## config.mk

```make
export PLATFORM = ihp-sg13g2
export DESIGN_NAME = img_seq_ctrl
export DESIGN_NICKNAME = d
export VERILOG_FILES = /design/src/rtl/ocr_pkg.sv /design/src/rtl/stall_timer.sv /design/src/rtl/img_seq_ctrl.sv
export SDC_FILE = /design/constraint.sdc
export NUM_CORES = 1
export LEC_CHECK = 0
export BUFFER_PORTS_ARGS = -buffer_cell sg13g2_buf_1
export CORE_MARGIN = 20
export CORE_UTILIZATION = 30
export DETAILED_ROUTE_END_ITERATION = 8
export PLACE_DENSITY = 0.54
export SLEW_MARGIN = 20
export SYNTH_ARGS = -nofsm -noshare
export SYNTH_HDL_FRONTEND = slang
export SYNTH_HIERARCHICAL = 1
export SYNTH_SLANG_ARGS = --single-unit
```

## constraint.sdc

```tcl
create_clock -name clk -period 3.8 [get_ports clk]
set_input_delay 0.76 -clock clk [delete_from_list [all_inputs] [get_ports clk]]
set_output_delay 0.76 -clock clk [all_outputs]
set_load 0.01 [all_outputs]
```

## src/rtl/ocr_pkg.sv

```systemverilog
// Shared types and defaults for the image-sequencing controller.
package ocr_pkg;

  localparam int unsigned IMG_BYTES      = 113;
  localparam int unsigned RES_W          = 4;
  localparam int unsigned TIMEOUT_CYCLES = 1000000;
  localparam int unsigned BYTE_CNT_W     = 7;
  localparam int unsigned STATE_W        = 3;

  typedef enum logic [STATE_W-1:0] {
    ST_CLEAR      = 3'd0,
    ST_LOAD       = 3'd1,
    ST_WAIT_FULL  = 3'd2,
    ST_START      = 3'd3,
    ST_WAIT_INFER = 3'd4,
    ST_REPORT     = 3'd5
  } state_e;

  // Saturating byte-count increment; never wraps past lim.
  function automatic logic [BYTE_CNT_W-1:0] byte_cnt_inc(
    input logic [BYTE_CNT_W-1:0] cnt,
    input logic [BYTE_CNT_W-1:0] lim
  );
    return (cnt >= lim) ? cnt : cnt + BYTE_CNT_W'(1);
  endfunction

endpackage

```

## src/rtl/stall_timer.sv

```systemverilog
// Idle-cycle watchdog: counts ticks, restarts on clear, flags the tick that hits LIMIT.
module stall_timer #(
  parameter int unsigned LIMIT = 1000000
) (
  input  logic clk,
  input  logic rst_n,
  input  logic clear_i,
  input  logic tick_i,
  output logic expire_c
);

  localparam int unsigned CNT_W = $clog2(LIMIT + 1);

  logic [CNT_W-1:0] cnt_q, cnt_d;

  // Expiry is a function of the tick alone so it never feeds back through clear_i.
  assign expire_c = tick_i && (cnt_q == CNT_W'(LIMIT - 1));

  always_comb begin
    cnt_d = cnt_q;
    if (clear_i) begin
      cnt_d = '0;
    end else if (tick_i && (cnt_q != CNT_W'(LIMIT))) begin
      cnt_d = cnt_q + CNT_W'(1);
    end
  end

  always_ff @(posedge clk or negedge rst_n) begin
    if (!rst_n) begin
      cnt_q <= '0;
    end else begin
      cnt_q <= cnt_d;
    end
  end

endmodule

```

## src/rtl/img_seq_ctrl.sv

```systemverilog
// Frame sequencer: clears the image buffer, loads one frame of bytes, runs
// inference and hands the class result downstream, with stall timeout and abort.
module img_seq_ctrl #(
  parameter int unsigned IMG_BYTES      = ocr_pkg::IMG_BYTES,
  parameter int unsigned TIMEOUT_CYCLES = ocr_pkg::TIMEOUT_CYCLES,
  parameter int unsigned RES_W          = ocr_pkg::RES_W
) (
  input  logic             clk,
  input  logic             rst_n,
  input  logic [7:0]       rx_data,
  input  logic             rx_valid,
  output logic             rx_ready,
  output logic [7:0]       buf_data,
  output logic             buf_write_request,
  input  logic             buf_write_ready,
  input  logic             buf_full,
  output logic             buf_clear,
  output logic             infer_start,
  input  logic             infer_done,
  input  logic [RES_W-1:0] infer_result,
  output logic [RES_W-1:0] res_data,
  output logic             res_valid,
  input  logic             res_ready,
  input  logic             abort,
  output logic             busy,
  output logic             err_timeout,
  output logic [2:0]       state_dbg
);

  import ocr_pkg::*;

  localparam logic [BYTE_CNT_W-1:0] FRAME_LEN = BYTE_CNT_W'(IMG_BYTES);

  state_e                 state_q, state_d;
  logic [BYTE_CNT_W-1:0]  byte_cnt_q, byte_cnt_d;
  logic [RES_W-1:0]       res_data_q, res_data_d;
  logic                   err_q, err_d;
  logic                   accept_c;
  logic                   stall_tick_c;
  logic                   stall_clear_c;
  logic                   stall_expire_c;

  // Byte path is a straight pass-through gated only by buffer readiness in LOAD.
  assign rx_ready          = (state_q == ST_LOAD) && buf_write_ready;
  assign accept_c          = rx_valid && rx_ready;
  assign buf_write_request = accept_c;
  assign buf_data          = rx_data;

  // Idle cycles count only once a frame has started, or while inference runs.
  assign stall_tick_c  = ((state_q == ST_LOAD) && (byte_cnt_q != '0) && !accept_c) ||
                         ((state_q == ST_WAIT_INFER) && !infer_done);
  assign stall_clear_c = accept_c ||
                         !((state_q == ST_LOAD) || (state_q == ST_WAIT_INFER));

  stall_timer #(
    .LIMIT (TIMEOUT_CYCLES)
  ) u_stall_timer (
    .clk      (clk),
    .rst_n    (rst_n),
    .clear_i  (stall_clear_c),
    .tick_i   (stall_tick_c),
    .expire_c (stall_expire_c)
  );

  always_comb begin
    state_d    = state_q;
    byte_cnt_d = byte_cnt_q;
    res_data_d = res_data_q;
    err_d      = err_q;

    if (accept_c) begin
      byte_cnt_d = byte_cnt_inc(byte_cnt_q, FRAME_LEN);
      err_d      = 1'b0;
    end

    case (state_q)
      ST_CLEAR: begin
        byte_cnt_d = '0;
        state_d    = ST_LOAD;
      end
      ST_LOAD: begin
        if (stall_expire_c) begin
          err_d   = 1'b1;
          state_d = ST_CLEAR;
        end else if (accept_c && (byte_cnt_d == FRAME_LEN)) begin
          state_d = ST_WAIT_FULL;
        end
      end
      ST_WAIT_FULL: begin
        if (buf_full) begin
          state_d = ST_START;
        end
      end
      ST_START: begin
        state_d = ST_WAIT_INFER;
      end
      ST_WAIT_INFER: begin
        if (infer_done) begin
          res_data_d = infer_result;
          state_d    = ST_REPORT;
        end else if (stall_expire_c) begin
          err_d   = 1'b1;
          state_d = ST_CLEAR;
        end
      end
      ST_REPORT: begin
        if (res_ready) begin
          state_d = ST_CLEAR;
        end
      end
      default: begin
        state_d = ST_CLEAR;
      end
    endcase

    // Abort wins over every other event and leaves result/error untouched.
    if (abort) begin
      state_d    = ST_CLEAR;
      res_data_d = res_data_q;
      err_d      = err_q;
    end
  end

  always_ff @(posedge clk or negedge rst_n) begin
    if (!rst_n) begin
      state_q    <= ST_CLEAR;
      byte_cnt_q <= '0;
      res_data_q <= '0;
      err_q      <= 1'b0;
    end else begin
      state_q    <= state_d;
      byte_cnt_q <= byte_cnt_d;
      res_data_q <= res_data_d;
      err_q      <= err_d;
    end
  end

  assign buf_clear   = (state_q == ST_CLEAR);
  assign infer_start = (state_q == ST_START);
  assign res_valid   = (state_q == ST_REPORT);
  assign res_data    = res_data_q;
  assign err_timeout = err_q;
  assign busy        = !((state_q == ST_LOAD) && (byte_cnt_q == '0));
  assign state_dbg   = state_q;

endmodule

```

Word level (Yosys, flattened, before mapping)
Index checks and enable logic that the tools add are counted.
- register bits after elaboration: 35
- latch bits: 0
- RAM bits: 0
- ROM bits: 0
- bits of input ports: 20
- output and inout bits: 22
- logic and storage cells: 60
- memories: 0
- add/subtract/negate cells: 2
- multiply operators: 0
- divide/modulo/power cells: 0
- $lt $le $gt $ge: 1
- equality and inequality tests: 12
- shifts and indexed selects: 0
- muxes and demuxes: 17
- bitwise logic cells: 1
- reduce and logical (&&, ||, !) cells: 22
- operators by type and width (cell ; count):
    $mux W20 ; 2
    $mux W3 ; 7
    $mux W7 ; 3
    $add A20 B1 Y20 const B ; 1
    $eq A20 B20 Y1 const B ; 1
    $ne A20 B20 Y1 const B ; 1
    $pmux W3 S6 ; 1
    $logic_and A1 B1 Y1 ; 9
    $add A7 B1 Y7 const B ; 1
    $eq A7 B7 Y1 const B ; 1
    $ge A7 B7 Y1 const B ; 1
    $logic_not A7 Y1 ; 1
    $reduce_bool A7 Y1 ; 1
    $eq A3 B2 Y1 const B ; 2
    $eq A3 B3 Y1 const B ; 2
    $logic_not A1 Y1 ; 4
    $ne A4 B3 Y1 const B ; 1
    $ne A4 B4 Y1 const B ; 1
    $reduce_and A4 Y1 ; 1
    $eq A3 B1 Y1 const B ; 1
    $logic_not A3 Y1 ; 1
    $logic_or A1 B1 Y1 ; 3
    $mux W1 ; 3
    $ne A3 B1 Y1 const B ; 1
    5 further kinds ; 5

Depth between registers and ports, before layout
- depth in word-level cells: 11
- depth in mapped cells: 13
- gate-level depth less buffers: 11

Cells and area by module
The synthesis kept the hierarchy.
- by module, submodules not included (module ; times used ; cells an instance ; area an instance (µm²) ; seq. area each (µm²)):
    stall_timer ; 1 ; 114 ; 1957.7 ; 979.8
    img_seq_ctrl ; 1 ; 116 ; 1756.3 ; 734.8

Worst setup path before layout
No wires, ideal clock.
- kind: in2reg
- from: input rx_valid
- to: register u_stall_timer.cnt_q[18]
- setup time: 0.122 ns
- arrival time: 1.934 ns
- required time: 3.678 ns
- path slack: 1.744 ns
- stages on the path: 9
- buffers on the path: 2
- cell sequence: nand4_1 buf_4 nand3_1 a21oi_1 nand4_1 buf_4 or4_1 nor3_1 mux2_1
- word-level cells in the longest chain between the ends: 6
- elaborated cells between the ends (all ways): 8
- classes of those cells: mux: 1; reduce/logical: 7
- RTL lines (element ; RTL line ; RTL):
    start, declared ; img_seq_ctrl.sv:11 ; input logic rx_valid,
    $logic_and A1 B1 Y1 ; img_seq_ctrl.sv:45 ; assign accept_c = rx_valid && rx_ready;
    $logic_not A1 Y1 ; img_seq_ctrl.sv:50 ; assign stall_tick_c = ((state_q == ST_LOAD) && (byte_cnt_q != '0) && !accept_c) ||
    $logic_and A1 B1 Y1 ; img_seq_ctrl.sv:50 ;
    $logic_or A1 B1 Y1 ; img_seq_ctrl.sv:50 ;
    net stall_tick_c ; img_seq_ctrl.sv:39 ; logic stall_tick_c;
    $logic_and A1 B1 Y1 ; stall_timer.sv:23 ; end else if (tick_i && (cnt_q != CNT_W'(LIMIT))) begin
    $reduce_bool A2 Y1 (no line) ; n/a ;
    end signal, assigned ; stall_timer.sv:32 ; cnt_q <= cnt_d;
    end, declared ; stall_timer.sv:14 ; logic [CNT_W-1:0] cnt_q, cnt_d;
The timed path passes the listed nets, and every way through them passes these cells.
A chain may end at the register's enable or synchronous reset.

Worst setup path in the final report
- from: input infer_done
- to: register u_stall_timer.cnt_q[18]
- word-level cells in the longest chain between the ends: 5
- RTL lines (element ; RTL line ; RTL):
    start, declared ; img_seq_ctrl.sv:19 ; input logic infer_done,
    $logic_not A1 Y1 ; img_seq_ctrl.sv:51 ; ((state_q == ST_WAIT_INFER) && !infer_done);
    $logic_and A1 B1 Y1 ; img_seq_ctrl.sv:51 ;
    $logic_or A1 B1 Y1 ; img_seq_ctrl.sv:50 ;
    net stall_tick_c ; img_seq_ctrl.sv:39 ;
    $logic_and A1 B1 Y1 ; stall_timer.sv:23 ;
    $reduce_bool A2 Y1 (no line) ; n/a ;
The timed path passes the listed nets, and every way through them passes these cells.

==> impl_metrics.py <==
metrics = {
    "setup_path": {
        "cp_data_arrival_time_ps": 2300,
        "slowest_stage": "nand4_1",
        "cp-start-kind": "input port",
        "cp-end-kind": "register",
        "slowest_delay_ps": 440,
        "path_cells": "buf_1 -> nor2b_1 -> nand2_1 -> a21oi_1 -> nand4_1 -> or4_1 -> nor3_1 -> mux2_1",
        "cp.required_ps": 3910,
        "critPathMaxFanout": 8,
        "path_class": "input port to register",
    },
    "sta": {
        "min_period_over_period": 0.578,
        "fin_crit_ps": 2200,
        "tightest_slew_ps": 509,
        "skew_ps": 4.97,
        "drv_fanout": 0,
        "hold_viol_final": 0,
        "final_max_slew_viol_count": 0,
        "finalSetupTns_ps": 0,
        "rsz0062_at_grt": "no",
        "max_freq_ghz": 0.455,
        "relSlewSlack": 0.797,
        "setup_viol": 0,
    },
    "clock_tree": {
        "cts_buffers": 9,
        "cts_setup_buffers": 0,
        "postCtsHoldBufs": 0,
        "tritoncts": "done",
        "cts.clk_slew.worst_paths_ps": 40,
        "clockRootBuffer": "buf_4",
        "ctsResizeCount": 0,
        "clk_latency_ps": 220,
        "cts.sinks": 35,
        "cts.htree.levels": 3,
        "cts.path.max_buffers": 2,
    },
    "floorplan": {
        "core_region_area_um2": 11700,
        "rows": 28,
        "ios": 42,
        "die-area_um2": 22900,
        "start_util": 0.316,
        "die_w_um": 151,
        "nWellTaps": 0,
        "die-height_um": 151,
    },
    "global_route": {
        "grt_overflow": 0,
        "grt_pass1_vias": 1728,
        "grt_antenna_before_repair": 0,
        "grt_util_all_layers": 0.0391,
        "grt_max_degree": 9,
        "grt_pass1_wl_mm": 10.4,
    },
    "power_and_ir_drop": {
        "seqPwrFrac": 0.672,
        "p_comb_frac": 0.090,
        "clock_power_share": 0.238,
        "powerDensity_nw_per_um2": 189,
        "p_leak_uw": 0.495,
        "switching_share": 0.178,
        "p_int_uw": 617,
        "ir_drop_mv": 1.89,
        "p_switching_uw": 134,
    },
    "synthesis": {
        "ys_top_cells_by_area": "dfrbpq_1, nor2_1, xnor2_1",
        "netlist_area_um2": 3710,
        "synthCells": 230,
        "synth_top_area_cell": "dfrbpq_1",
        "yosysTopAreaCellShare": 0.462,
        "synth-seq-cells": 35,
        "ys_types": 31,
        "synthTopCellsByCount": "dfrbpq_1, nor2_1, nand2_1",
        "seq_area_frac_synth": 0.462,
        "yosys_warnings": 4,
        "syn_avg_cell_area_um2": 16.1,
        "synth-main-ff-cell": "dfrbpq_1",
        "yosysMostFrequentCell": "dfrbpq_1",
        "syn-num-nets": 250,
    },
    "min_path": {
        "hp-class": "register to register",
    },
    "route": {
        "drt_iter0_drc": 61,
        "ant_nets": 0,
        "totalWireLength_mm": 6.29,
        "viasPerCell": 6.16,
        "top_layer": "Metal4",
        "wl_metal4_um": 29,
        "dr.pass1.iters": 4,
        "wl_metal3_mm": 3.00,
        "wl_per_cell_um": 23.8,
        "drt-metal2-wl_mm": 3.26,
        "vias": 1627,
        "drc": 0,
    },
    "finish": {
        "antenna_cells": 0,
        "fill_cells": 770,
        "syn2layout_area_growth_pct": 7.08,
        "layout.nets": 281,
        "fin_area_um2": 3980,
        "drive_gt1_frac": 0.0492,
        "multi_input_area_um2": 1780,
        "final-seq-area_um2": 1710,
    },
    "place": {
        "port_buffers": 25,
        "gp_congestion": 0.521,
        "place_area_um2": 3820,
        "dpl.hpwl_mm": 4.83,
    },
    "status": {
        "outcome": "complete, no violations",
    },
    "job": {
        "max_cap_violations": 0,
    },
}
==> layout by cell type, fill, tap and decap left out, types with 7 or more instances in the layout <==
cell,instances
a21oi_1,10
buf_1,36
buf_4,9
dfrbpq_1,35
inv_1,16
mux2_1,8
nand2_1,13
nand2b_1,7
nand3_1,10
nor2_1,28
nor2b_1,9
nor3_1,12
o21ai_1,8
xnor2_1,12
==> cells by family (layout without fill, tap and decap cells) <==
logic type | Yosys count | after routing | synth area share
buf+inv | 27 | 61 | 0.0581
flops | 35 | 35 | 0.462
compound gates | 22 | 22 | 0.0576
xor+xnor | 18 | 18 | 0.0703
mux | 8 | 8 | 0.0391
simple gates | 120 | 120 | 0.313
==> worst max-delay path, delay by kind of cell <==
kind            cells  cell delay, ps
simple gates        5            1110
mux                 1             190
buf+inv             1              70
compound gates      1             170
==> state kept, by name, summed over array words and instances, names as in the netlist <==
signal and cells:
state_dbg 3, res_data 4, err_timeout 1, byte_cnt_q 7
u_stall_timer/cnt_q 20
==> cell type report <==
cell class                      instances  area share
Multi-Input combinational cell        168       0.448
Sequential cell                        35       0.431
Timing Repair Buffer                   36      0.0657
Inverter                               11      0.0151
Clock buffer                            9      0.0328
Clock inverter                          5     0.00684
==> power by group through the flow <==
stage	Clock [µW]	Sequential (µW)	Combinational (µW)
global route	200	505	76.9
CTS	187	505	69.5
finish	179	505	67.7
global placement	0	511	69.0
detailed placement	0	511	69.2
floorplan	0	511	50.0
==> per-layer routing <==
layer   vias to the layer above  track usage
Metal5                        -            0
Metal4                        0     0.000396
Metal3                       11       0.0659
Metal2                      736       0.0933
Metal1                      880            -
==> metrics by stage <==
step                      utilization  hold WS (ps)  setup WS, ps  cells  power [µW]
after CTS                       0.339           306          1620    264         761
final                           0.339           302          1600    264         752
after global placement          0.325           294          1400    250         580
after global routing            0.339           329          1490    264         782
after detailed placement        0.325           295          1390    250         580
after floorplan                     -           290          1740    230         561
==> worst paths after layout <==
path	from	endpoint	slack, ps	cells after the start
max in group asynchronous	rst_n	u_stall_timer/cnt_q[18]$_DFFE_PN0P_	2400	3
worst min register to register	err_timeout$_DFFE_PN0N_	err_timeout$_DFFE_PN0N_	300	2
min in group asynchronous	rst_n	byte_cnt_q[1]$_DFF_PN0_	890	1
worst max-delay path	infer_done	u_stall_timer/cnt_q[18]$_DFFE_PN0P_	1600	8
worst min-delay path	err_timeout$_DFFE_PN0N_	err_timeout$_DFFE_PN0N_	300	2
worst max register to register	state_dbg[2]$_DFFE_PN0P_	u_stall_timer/cnt_q[18]$_DFFE_PN0P_	1750	8
Note: power is estimated with default switching activity, not from simulation.
